**src/rtl/hazard_ctrl.sv**
```systemverilog
// hazard_ctrl: central stall/flush generator for the pipeline register bank.
// Resolves load-use hazards, taken branches, MEM traps and I/D-cache misses in one
// place. A small FSM remembers the multi-cycle conditions; every pipeline control
// output is combinational from that state plus the current inputs.
module hazard_ctrl #(
    parameter int REG_ADDR_W = 5,
    parameter int CNT_W      = 32
) (
    input  logic                  clk,
    input  logic                  rst,
    input  logic [REG_ADDR_W-1:0] id_rs1,
    input  logic [REG_ADDR_W-1:0] id_rs2,
    input  logic                  id_use_rs1,
    input  logic                  id_use_rs2,
    input  logic [REG_ADDR_W-1:0] ex_rd,
    input  logic                  ex_mem_read,
    input  logic                  ex_branch_taken,
    input  logic                  mem_trap,
    input  logic                  icache_miss,
    input  logic                  icache_ready,
    input  logic                  dcache_miss,
    input  logic                  dcache_ready,
    output logic                  pc_stall,
    output logic [1:0]            pc_redirect,
    output logic                  icache_abort,
    output logic                  stall_if_id,
    output logic                  stall_id_ex,
    output logic                  stall_ex_mem,
    output logic                  stall_mem_wb,
    output logic                  flush_if_id,
    output logic                  flush_id_ex,
    output logic                  flush_ex_mem,
    output logic                  flush_mem_wb,
    output logic [CNT_W-1:0]      stall_cycles,
    output logic [CNT_W-1:0]      redirect_count
);

    typedef enum logic [1:0] {
        ST_RUN   = 2'd0,
        ST_IMISS = 2'd1,
        ST_DMISS = 2'd2,
        ST_TRAP  = 2'd3
    } state_t;

    localparam logic [1:0] REDIR_NONE   = 2'b00;
    localparam logic [1:0] REDIR_BRANCH = 2'b01;
    localparam logic [1:0] REDIR_TRAP   = 2'b10;

    // Bit positions inside the boundary vectors (upstream boundary is the MSB).
    localparam int B_IF_ID  = 3;
    localparam int B_ID_EX  = 2;
    localparam int B_EX_MEM = 1;
    localparam int B_MEM_WB = 0;

    state_t           state_q, state_d;
    logic [CNT_W-1:0] stall_cycles_q, stall_cycles_d;
    logic [CNT_W-1:0] redirect_count_q, redirect_count_d;

    logic             rs1_hit, rs2_hit, load_use;
    logic             dmiss_now, fetch_wait;

    logic             pc_stall_raw;
    logic [1:0]       redirect_raw;
    logic             abort_raw;
    logic [3:1]       stall_raw;
    logic [3:0]       flush_raw;

    logic [3:1]       stall_vec;
    logic [3:0]       flush_vec;

    // Load in EX whose destination is read by the instruction in ID; x0 never hazards.
    always_comb begin
        rs1_hit  = id_use_rs1 && (id_rs1 == ex_rd);
        rs2_hit  = id_use_rs2 && (id_rs2 == ex_rd);
        load_use = ex_mem_read && (ex_rd != '0) && (rs1_hit || rs2_hit);
    end

    // Miss qualifiers: a miss reported together with ready is a hit-after-miss and costs nothing.
    always_comb begin
        dmiss_now  = dcache_miss && !dcache_ready;
        fetch_wait = (state_q == ST_IMISS) ? !icache_ready
                                           : (icache_miss && !icache_ready);
    end

    // Prioritised hazard resolution: D-miss, trap, branch, load-use, I-miss.
    always_comb begin
        state_d      = state_q;
        pc_stall_raw = 1'b0;
        redirect_raw = REDIR_NONE;
        abort_raw    = 1'b0;
        stall_raw    = '0;
        flush_raw    = '0;

        unique case (state_q)
            ST_DMISS: begin
                // Everything else is held by its source while the data refill is pending.
                if (dcache_ready) begin
                    state_d = ST_RUN;
                end else begin
                    pc_stall_raw         = 1'b1;
                    stall_raw[B_IF_ID]   = 1'b1;
                    stall_raw[B_ID_EX]   = 1'b1;
                    stall_raw[B_EX_MEM]  = 1'b1;
                    flush_raw[B_MEM_WB]  = 1'b1;
                end
            end

            ST_TRAP: begin
                // The fetch issued before the redirect took effect must be killed.
                flush_raw[B_IF_ID] = 1'b1;
                state_d            = ST_RUN;
            end

            ST_RUN, ST_IMISS: begin
                if (dmiss_now) begin
                    pc_stall_raw        = 1'b1;
                    stall_raw[B_IF_ID]  = 1'b1;
                    stall_raw[B_ID_EX]  = 1'b1;
                    stall_raw[B_EX_MEM] = 1'b1;
                    flush_raw[B_MEM_WB] = 1'b1;
                    state_d             = ST_DMISS;
                end else if (mem_trap) begin
                    flush_raw[B_IF_ID]  = 1'b1;
                    flush_raw[B_ID_EX]  = 1'b1;
                    flush_raw[B_EX_MEM] = 1'b1;
                    redirect_raw        = REDIR_TRAP;
                    abort_raw           = (state_q == ST_IMISS);
                    state_d             = ST_TRAP;
                end else if (ex_branch_taken) begin
                    flush_raw[B_IF_ID]  = 1'b1;
                    flush_raw[B_ID_EX]  = 1'b1;
                    redirect_raw        = REDIR_BRANCH;
                    abort_raw           = (state_q == ST_IMISS);
                    state_d             = ST_RUN;
                end else begin
                    if (load_use) begin
                        // Keep the ID instruction (no IF/ID flush) and insert one bubble into EX.
                        pc_stall_raw       = 1'b1;
                        stall_raw[B_IF_ID] = 1'b1;
                        flush_raw[B_ID_EX] = 1'b1;
                    end else if (fetch_wait) begin
                        pc_stall_raw       = 1'b1;
                        flush_raw[B_IF_ID] = 1'b1;
                    end
                    state_d = fetch_wait ? ST_IMISS : ST_RUN;
                end
            end

            default: begin
                state_d = ST_RUN;
            end
        endcase
    end

    // Output stage: flush wins over stall on a boundary, and reset silences everything.
    always_comb begin
        flush_vec = rst ? 4'b0000 : flush_raw;
        stall_vec = rst ? 3'b000  : (stall_raw & ~flush_raw[3:1]);

        pc_stall     = rst ? 1'b0 : pc_stall_raw;
        pc_redirect  = rst ? REDIR_NONE : redirect_raw;
        icache_abort = rst ? 1'b0 : abort_raw;

        stall_if_id  = stall_vec[B_IF_ID];
        stall_id_ex  = stall_vec[B_ID_EX];
        stall_ex_mem = stall_vec[B_EX_MEM];
        stall_mem_wb = 1'b0;

        flush_if_id  = flush_vec[B_IF_ID];
        flush_id_ex  = flush_vec[B_ID_EX];
        flush_ex_mem = flush_vec[B_EX_MEM];
        flush_mem_wb = flush_vec[B_MEM_WB];
    end

    // Performance counters accumulate this cycle's final outputs and wrap naturally.
    always_comb begin
        stall_cycles_d   = stall_cycles_q + {{(CNT_W-1){1'b0}}, pc_stall};
        redirect_count_d = redirect_count_q + {{(CNT_W-1){1'b0}}, (pc_redirect != REDIR_NONE)};
        stall_cycles     = stall_cycles_q;
        redirect_count   = redirect_count_q;
    end

    // State and counter registers with synchronous reset.
    always_ff @(posedge clk) begin
        if (rst) begin
            state_q          <= ST_RUN;
            stall_cycles_q   <= '0;
            redirect_count_q <= '0;
        end else begin
            state_q          <= state_d;
            stall_cycles_q   <= stall_cycles_d;
            redirect_count_q <= redirect_count_d;
        end
    end

endmodule

```
**config.mk**
```make
export PLATFORM = asap7
export DESIGN_NAME = hazard_ctrl
export DESIGN_NICKNAME = d
export VERILOG_FILES = /design/src/rtl/hazard_ctrl.sv
export SDC_FILE = /design/constraint.sdc
export NUM_CORES = 1
export LEC_CHECK = 0
export ABC_AREA = 1
export BUFFER_PORTS_ARGS = -buffer_cell BUFx3_ASAP7_75t_R
export CAP_MARGIN = 25
export CORE_AREA = 1 1 12.5 12.7
export CORNER = TC
export CTS_BUF_LIST = BUFx8_ASAP7_75t_R
export DETAILED_ROUTE_END_ITERATION = 7
export DIE_AREA = 0 0 13.5 13.7
export PLACE_DENSITY = 0.74
export SLEW_MARGIN = 30
export SYNTH_ARGS = -nofsm -noshare
export SYNTH_HDL_FRONTEND = slang
export SYNTH_SLANG_ARGS = --single-unit
```
**constraint.sdc**
```tcl
# times in ps, capacitances in fF
create_clock -name clk -period 430 [get_ports clk]
set_input_delay 86 -clock clk [delete_from_list [all_inputs] [get_ports clk]]
set_output_delay 86 -clock clk [all_outputs]
set_load 0.5 [all_outputs]
```
Word level (Yosys, flattened, before mapping):

Index checks and enable logic that the tools add are counted.

* add/sub/neg operators: 2
* multipliers: 0
* divide/modulo/power cells: 0
* $lt $le $gt $ge: 0
* equality and inequality tests: 6
* shifts and indexed selects: 0
* multiplexer cells: 43
* bitwise gates (word level): 2
* reductions and logical operators: 13

Operator list (number)
* adder 32 x 1 -> 32 bit: 2
* 2-to-1 mux 1 bit: 23
* 2-to-1 mux 2 bit: 11
* equality test 5 bit: 2
* 2-to-1 mux 3 bit: 3
* logical AND 1 bit: 6
* one-hot mux 1 bit (2 select lines): 3
* one-hot mux 2 bit (3 select lines): 1
* one-hot mux 3 bit (2 select lines): 1
* nonzero test 5 bit: 1
* equality test 2 bit (second input constant): 2
* 2-to-1 mux 4 bit: 1
* bitwise AND 3 bit: 1
* inverter 3 bit: 1
* equality test 2 x 1 -> 1 bit (second input constant): 1
* logical NOT 1 bit: 2
* logical NOT 2 bit: 1
* inequality test 2 bit (second input constant): 1
* nonzero test 2 bit: 1
* OR reduction 2 bit: 1
* logical OR 1 bit: 1

* register bits after elaboration: 66
* latch bits: 0
* bits in writable memories: 0
* ROM bits: 0
* logic and storage cells: 69
* memories kept: 0

Depth between registers and ports, before layout:

Gate-level depths: netlist (run 1).

* depth after elaboration: 12
* gate-level depth with buffers: 14
* mapped depth without buffers: 14

Worst setup path before layout (run 1):

No wires, ideal clock.

* path type: input-to-reg
* from: input rst
* to: register redirect_count_q[24], in the netlist redirect_count[24]
* setup time: 20.7 ps
* data arrival time: 358.4 ps
* required time: 409.3 ps
* slack: 50.9 ps
* cell stages on the path: 12
* buffers on the path: 1
* path through: BUFx6f INVx3 AND3x2 AND2x2 NAND3x2 NOR2x1 NAND2x1 NOR2x2 NAND3x1 NOR3x1 XOR2x2 NOR2x1

* cells in the longest elaborated chain, start to end: 3

Ends and longest elaborated chain
* from (decl): RTL line 10 `input logic rst,`
* 2-to-1 mux 2 bit: RTL line 161 `pc_redirect = rst ? REDIR_NONE : redirect_raw;`
* nonzero test 2 bit: RTL line 178 `redirect_count_d = redirect_count_q + {{(CNT_W-1){1'b0}}, (pc_redirect != REDIR_NONE)};`
* adder 32 x 1 -> 32 bit: RTL line 178
* to (signal assigned): RTL line 192 `redirect_count_q <= redirect_count_d;`
* to (decl): RTL line 57 `logic [CNT_W-1:0] redirect_count_q, redirect_count_d;`

Parallel ways exist; a longest one is shown, timed or not.
A chain may end at the register's enable or synchronous reset.

Worst setup path after layout (run 1):

* from: register state_q[1]
* to: output pc_stall

* cells in the longest elaborated chain, start to end: 9
* elaborated cells between the ends (all ways): 12
* those cells by class: 2 x eq/ne; 8 x mux; 2 x reduce/logical

Ends and longest elaborated chain
* from (decl): RTL line 55 `state_t state_q, state_d;`
* from (signal assigned): RTL line 190 `state_q <= state_d;`
* equality test 2 x 1 -> 1 bit: RTL line 81, 94
* 2-to-1 mux 1 bit: RTL line 81 `fetch_wait = (state_q == ST_IMISS) ? !icache_ready`
* 2-to-1 mux 1 bit: RTL line 141 `end else if (fetch_wait) begin`
* 2-to-1 mux 1 bit: RTL line 136 `if (load_use) begin`
* 2-to-1 mux 1 bit: RTL line 129 `end else if (ex_branch_taken) begin`
* 2-to-1 mux 1 bit: RTL line 122 `end else if (mem_trap) begin`
* 2-to-1 mux 1 bit: RTL line 115 `if (dmiss_now) begin`
* one-hot mux 1 bit (2 select lines) (*): RTL line 94 `unique case (state_q)`
* 2-to-1 mux 1 bit (*): RTL line 160 `pc_stall = rst ? 1'b0 : pc_stall_raw;`
* to (decl): RTL line 23 `output logic pc_stall,`

Mark *: on every way between the ends. The rest lies on a longest branch, timed or not.

==> impl_metrics.env, run 1 <==
export IMPL_ctsHoldBuffers=0
export IMPL_max_freq_mhz=2559
export IMPL_wl_per_cell_microns=1.731
export IMPL_slowest_stage="DFFHQNx1"
export IMPL_setup_viol=0
export IMPL_drtAntennaViolNets=0
export IMPL_grtUsagem2_pct=18.62
export IMPL_grt_use_m3_pct=18.22
export IMPL_io_buffers=100
export IMPL_synth_nets=584
export IMPL_ys_warn_count=1
export IMPL_grt_pass1_vias=4750
export IMPL_r2r_end="stall_cycles[16]"
export IMPL_required_ps=344
export IMPL_crit_type="register to output port"
export IMPL_cts_tree="built"
export IMPL_worst_pin_slew_ps=117.6
export IMPL_whs_endpoint="state_q[1]"
export IMPL_final_nets=687
export IMPL_clk_pin_slew_worst_paths_ps=17
export IMPL_drive_above_1_share_pct=28.72
export IMPL_synth_yosys_seq_area_share_pct=29.76
export IMPL_startpoint="state_q[1]"
export IMPL_critical_path_max_fanout=6
export IMPL_fin_crit_sh_pct=90.89
export IMPL_gp_congestion=0.5652
export IMPL_cp_arrival_ps=305
export IMPL_async_reset_ff_share_pct=0
export IMPL_cts_max_level=3
export IMPL_synth_cell_type_count=29
export IMPL_dr_pass1_iters=4
export IMPL_wl_m2_microns=491
export IMPL_drc=0
export IMPL_min_path_cells=2
export IMPL_cpLargestDelayFamily="buffers and inverters"
export IMPL_top_usage_layer="M2"
export IMPL_synthFlopType="DFFHQNx1"
export IMPL_ctsResizeCount=0
export IMPL_synth_seq_cells=66
export IMPL_ioPinCount=102
export IMPL_clock_root_buffer="BUFx8"
export IMPL_worstHoldStart="mem_trap"
export IMPL_drt_iter0_drc=42
export IMPL_tns_ps=0
export IMPL_wl_microns=1300
export IMPL_skew_ps=4.287
export IMPL_setup_worst_path_end_class="output port"
export IMPL_syn_cell_area_sq_um=64.66
export IMPL_relSlewSlack_pct=63.26
export IMPL_overflow=0
export IMPL_row_count=43
export IMPL_syn_avg_cell_area_sq_um=0.1159
export IMPL_power_density_nw_per_um2=4933
export IMPL_maxCapViolCount=0
export IMPL_fin_ws_ps=39.18
export IMPL_cts_sinks=66
export IMPL_cts_path_max_buffers=2
export IMPL_p_leak_nw=72.77
export IMPL_grt_max_degree=46
export IMPL_grt_pass1_wl_microns=2130
export IMPL_die_height_microns=13.70
export IMPL_cts_inserted_buffers=9
export IMPL_hpwl_microns=1069
export IMPL_wl_m3_microns=648
export IMPL_antenna_cells=0
export IMPL_die_area_sq_um=185.0
export IMPL_start_util_pct=48.65
export IMPL_globalRoutem4Util_pct=3.484
export IMPL_cp_cell_sequence="INVx1, AND3x1, NOR2x1, INVx1, AOI21x1, AOI21x1, BUFx3"
export IMPL_num_vias=4795
export IMPL_hold_class="primary input to register"
export IMPL_area_growth_pct=19.89
export IMPL_wl_m4_microns=124
export IMPL_hold_viol_final=0
export IMPL_insertion_delay_ps=54
export IMPL_r2r_setup_slack_ps=66
export IMPL_outcome="finished clean"
export IMPL_postCtsSetupBuffers=0
export IMPL_cp_slowest_stage_delay_ps=69
export IMPL_routed_via_density=6.385
export IMPL_synthCells=558
export IMPL_reg2reg_depth=12
export IMPL_reg2reg_from="state_q[1]"
export IMPL_crit_buf_inv=3
export IMPL_dieWidth_microns=13.50
export IMPL_rsz0062_at_grt="false"
export IMPL_critical_path_startpoint_type="register"
export IMPL_nFillCells=713
export IMPL_core_sq_um=132.9
export IMPL_peakVddDrop_mv=2.102
export IMPL_finalMaxSlewViolations=0
export IMPL_dp_worst_setup_slack_ps=25.01
export IMPL_grt_usage_pct=8.794
export IMPL_min_period_ps=390.8
==> layout by cell type (no fill, tap or decap), types with 20 or more instances in the layout <==
cell type and instances:
NAND2x1 37, INVx1 119, NOR2x1 71, AOI21x1 28, BUFx3 103, NAND3x1 30
AND3x1 56, XOR2x2 20, DFFHQNx1 66
==> worst register-to-register path: stages (launching register included) <==
cell and delay [ps]:
DFFHQNx1 69, INVx1 27, AND3x1 31, NOR2x1 20
INVx1 18, AOI21x1 15, AOI21x1 39, NAND2x2 26
INVx1 23, NAND2x2 18, NOR2x1 31, NAND3x1 18
AOI21x1 14
==> state kept, by name (all words and copies together), names as in the netlist <==
signal,flops
state_q,2
redirect_count,32
stall_cycles,32
==> where the power goes <==
| part | internal [mW] | leakage, nW | switching (mW) |
|---|---|---|---|
| registers | 0.184 | 14.5 | 0.00160 |
| logic | 0.0184 | 55.5 | 0.0231 |
| clock network | 0.0884 | 2.81 | 0.0666 |
| total | 0.291 | 72.8 | 0.0913 |
==> how the worst max path moves through the flow <==
stage,depth (start not counted),to
2_1_floorplan,12,redirect_count[24]
3_3_place_gp,13,stall_cycles[15]
3_5_place_dp,13,stall_cycles[15]
4_1_cts,7,pc_stall
5_1_grt,7,pc_stall
6_report,7,pc_stall
==> cell type report <==
class / instances / area (sq um) / area share, %
repair buffers: 104 / 9.156 / 11.81
inverters: 122 / 5.409 / 6.978
clock inverters: 4 / 0.2187 / 0.2821
well taps: 86 / 2.508 / 3.235
tie cells: 1 / 0.04374 / 0.05642
clock buffers: 11 / 1.925 / 2.483
flip-flops and latches: 66 / 19.25 / 24.83
multi-input cells: 357 / 39.02 / 50.33
==> through the flow <==
stage          cell area [sq um]  utilization [%]  std cells  total power, mW  hold slack [ps]
3_5_place_dp               75.38            56.71        736           0.2334            58.75
4_1_cts                    77.52            58.33        751           0.3843            57.18
3_3_place_gp               75.38            56.71        736           0.2329            57.54
2_1_floorplan              64.66                -        558           0.2198            55.52
6_report                   77.52            58.33        751           0.3824            56.79
5_1_grt                    77.52            58.33        751           0.3923            55.74
==> kinds of logic (layout without fill, tap and decap cells) <==
| kind of cell | count (synthesis) | in the layout | share of synthesized area, % |
|---|---|---|---|
| AND/OR/NAND/NOR | 254 | 254 | 40.83 |
| buffers and inverters | 134 | 241 | 9.831 |
| AO/OA/AOI/OAI | 78 | 78 | 13.30 |
| flip-flops | 66 | 66 | 29.76 |
| XOR/XNOR | 25 | 25 | 6.201 |
| other | 1 | 1 | 0.06764 |
==> routing by layer <==
layer  part of all wire [%]  up-vias
M1                        -     1965
M7                        0        -
M3                       50      249
M5                      2.8        0
M2                       38     2521
M4                      9.5       60
M6                        0        0
==> cell usage after synthesis (all sizes together), types with 5 or more instances <==
cell type  instances  area, sq um
INV              122        5.409
NOR2              74        6.648
DFFHQN            66        19.25
AND3              57        5.001
NAND2             39        3.528
NAND3             31        5.103
AOI21             28        3.266
XOR2              20        3.208
AND2              19        1.662
OAI21             19        2.216
OA21              16        1.633
NOR3              13        2.347
AO21              12        1.050
BUF               12       0.9477
OR3                8       0.6998
AND4               7       0.7144
AND5               6       0.6998
XNOR2              5       0.8019
Power figures use the tool's default switching activity.
==> run 2: changes to the inputs <==
--- a/config.mk
+++ b/config.mk
@@ -14,6 +14,7 @@
 export DETAILED_ROUTE_END_ITERATION = 7
 export DIE_AREA = 0 0 13.5 13.7
 export PLACE_DENSITY = 0.74
+export REMOVE_ABC_BUFFERS = 1
 export SLEW_MARGIN = 30
 export SYNTH_ARGS = -nofsm -noshare
 export SYNTH_HDL_FRONTEND = slang
==> impl_metrics.env, run 2 (same netlist as run 1, synthesis figures left out) <==
export IMPL_outcome="finished clean"
export IMPL_gp_congestion=0.5295
export IMPL_die_area_sq_um=185.0
export IMPL_routed_via_density=6.297
export IMPL_power_total_mw=0.3841
export IMPL_drt_iter0_drc=56
export IMPL_drtAntennaViolNets=0
export IMPL_cts_path_max_buffers=2
export IMPL_crit_buf_inv=3
export IMPL_insertion_delay_ps=53
export IMPL_hpwl_microns=1057
export IMPL_final_util_pct=58.25
export IMPL_overflow=0
export IMPL_reg2reg_from="state_q[1]"
export IMPL_num_vias=4729
export IMPL_startpoint="state_q[1]"
export IMPL_cts_inserted_buffers=9
export IMPL_max_freq_mhz=2551
export IMPL_min_period_ps=392.1
export IMPL_hold_slack_ps=57.35
export IMPL_maxCapViolCount=0
export IMPL_io_buffers=100
export IMPL_ctsHoldBuffers=0
export IMPL_start_util_pct=48.65
export IMPL_multi_input_area_sq_um=39.02
export IMPL_fin_cells=751
export IMPL_required_ps=344
export IMPL_cpLargestDelayFamily="buffers and inverters"
export IMPL_final_nets=686
export IMPL_cts_sinks=66
export IMPL_grt_max_degree=46
export IMPL_skew_ps=2.662
export IMPL_dp_worst_setup_slack_ps=6.224
export IMPL_place_inst=735
export IMPL_row_count=43
export IMPL_drc=0
export IMPL_place_area_sq_um=75.23
export IMPL_relSlewSlack_pct=41.42
export IMPL_setup_viol=0
export IMPL_grt_pass1_wl_microns=2151
export IMPL_cp_cell_sequence="INVx1, AND3x1, NOR2x1, INVx1, AOI21x1, AOI21x1, BUFx3"
export IMPL_peakVddDrop_mv=1.952
export IMPL_ctsResizeCount=0
export IMPL_cts_tree="built"
export IMPL_cp_slowest_stage_delay_ps=68
export IMPL_dieWidth_microns=13.50
export IMPL_ioPinCount=102
export IMPL_hold_viol_final=0
export IMPL_p_leak_nw=72.57
export IMPL_worst_pin_slew_ps=187.5
export IMPL_setup_worst_path_end_class="output port"
export IMPL_fin_ws_ps=37.94
export IMPL_slowest_stage="DFFHQNx1"
export IMPL_rsz0062_at_grt="false"
export IMPL_postCtsSetupBuffers=0
export IMPL_layout_commonest_cell="INVx1"
export IMPL_drive_above_1_share_pct=28.42
export IMPL_finalMaxSlewViolations=0
export IMPL_clk_pin_slew_worst_paths_ps=15
export IMPL_final_area_sq_um=77.42
export IMPL_tns_ps=0
export IMPL_hold_class="register to register"
export IMPL_critical_path_startpoint_type="register"
export IMPL_cp_arrival_ps=306
export IMPL_die_height_microns=13.70
export IMPL_area_growth_pct=19.73
export IMPL_regArea_sq_um=19.25
export IMPL_crit_type="register to output port"
export IMPL_nFillCells=741
export IMPL_clock_root_buffer="BUFx8"
export IMPL_cts_max_level=3
export IMPL_antenna_cells=0
export IMPL_core_sq_um=132.9
export IMPL_power_density_nw_per_um2=4961
export IMPL_final_cell_mix="INVx1 (121), BUFx3 (103), NOR2x1 (71)"
export IMPL_dr_pass1_iters=3
export IMPL_fin_crit_sh_pct=91.18
export IMPL_wl_microns=1292
export IMPL_critical_path_max_fanout=6
export IMPL_worstHoldStart="redirect_count[7]"
export IMPL_wl_per_cell_microns=1.720
export IMPL_grt_usage_pct=8.919
export IMPL_grt_pass1_vias=4747
run 2: changes by cell type in the layout (fill, tap and decap cells not counted):
cell    before  now
BUFx6f       1    0
INVx2        6    4
INVx1      119  121
INVx3        1    2
run 2: power breakdown:
group | total, mW | internal (mW) | switching, mW | leakage [nW]
sequential | 0.186 | 0.184 | 0.00158 | 14.5
clock | 0.157 | 0.0890 | 0.0683 | 2.83
combinational | 0.0409 | 0.0180 | 0.0228 | 55.3
total | 0.384 | 0.291 | 0.0927 | 72.6
run 2: layout make-up:
cell class,instances,share of cell area (%)
inverter,122,6.987
clock inverter,5,0.3390
multi-input combinational,357,50.40
timing repair buffer,103,11.64
tie,1,0.05650
clock buffer,11,2.486
tap,86,3.239
sequential,66,24.86
run 2: worst paths after layout:
check,to,slack (ps),cells after the start
hold / removal,redirect_count[7],57,1
hold reg to reg,redirect_count[7],57,1
setup / recovery,pc_stall,38,7
setup reg to reg,stall_cycles[18],65,10
run 2: worst reg2reg max path, stage delays in order, from the launching register on:
cell and delay, ps:
DFFHQNx1 69, INVx1 25, AND3x1 23, NOR2x1 21
INVx1 16, AOI21x1 20, AOI21x1 32, NAND3x1 67
NOR3x2 33, XOR2x2 35, NOR2x1 10
run 2: per-layer routing:
metal  routed length, microns  GRT usage [%]  vias to the layer above
M1                          -              -                     1964
M3                        627          17.62                      252
M4                        123          2.940                       60
M2                        489          19.39                     2453
M7                          0              0                        -
M6                          0              0                        0
M5                         50          3.661                        0
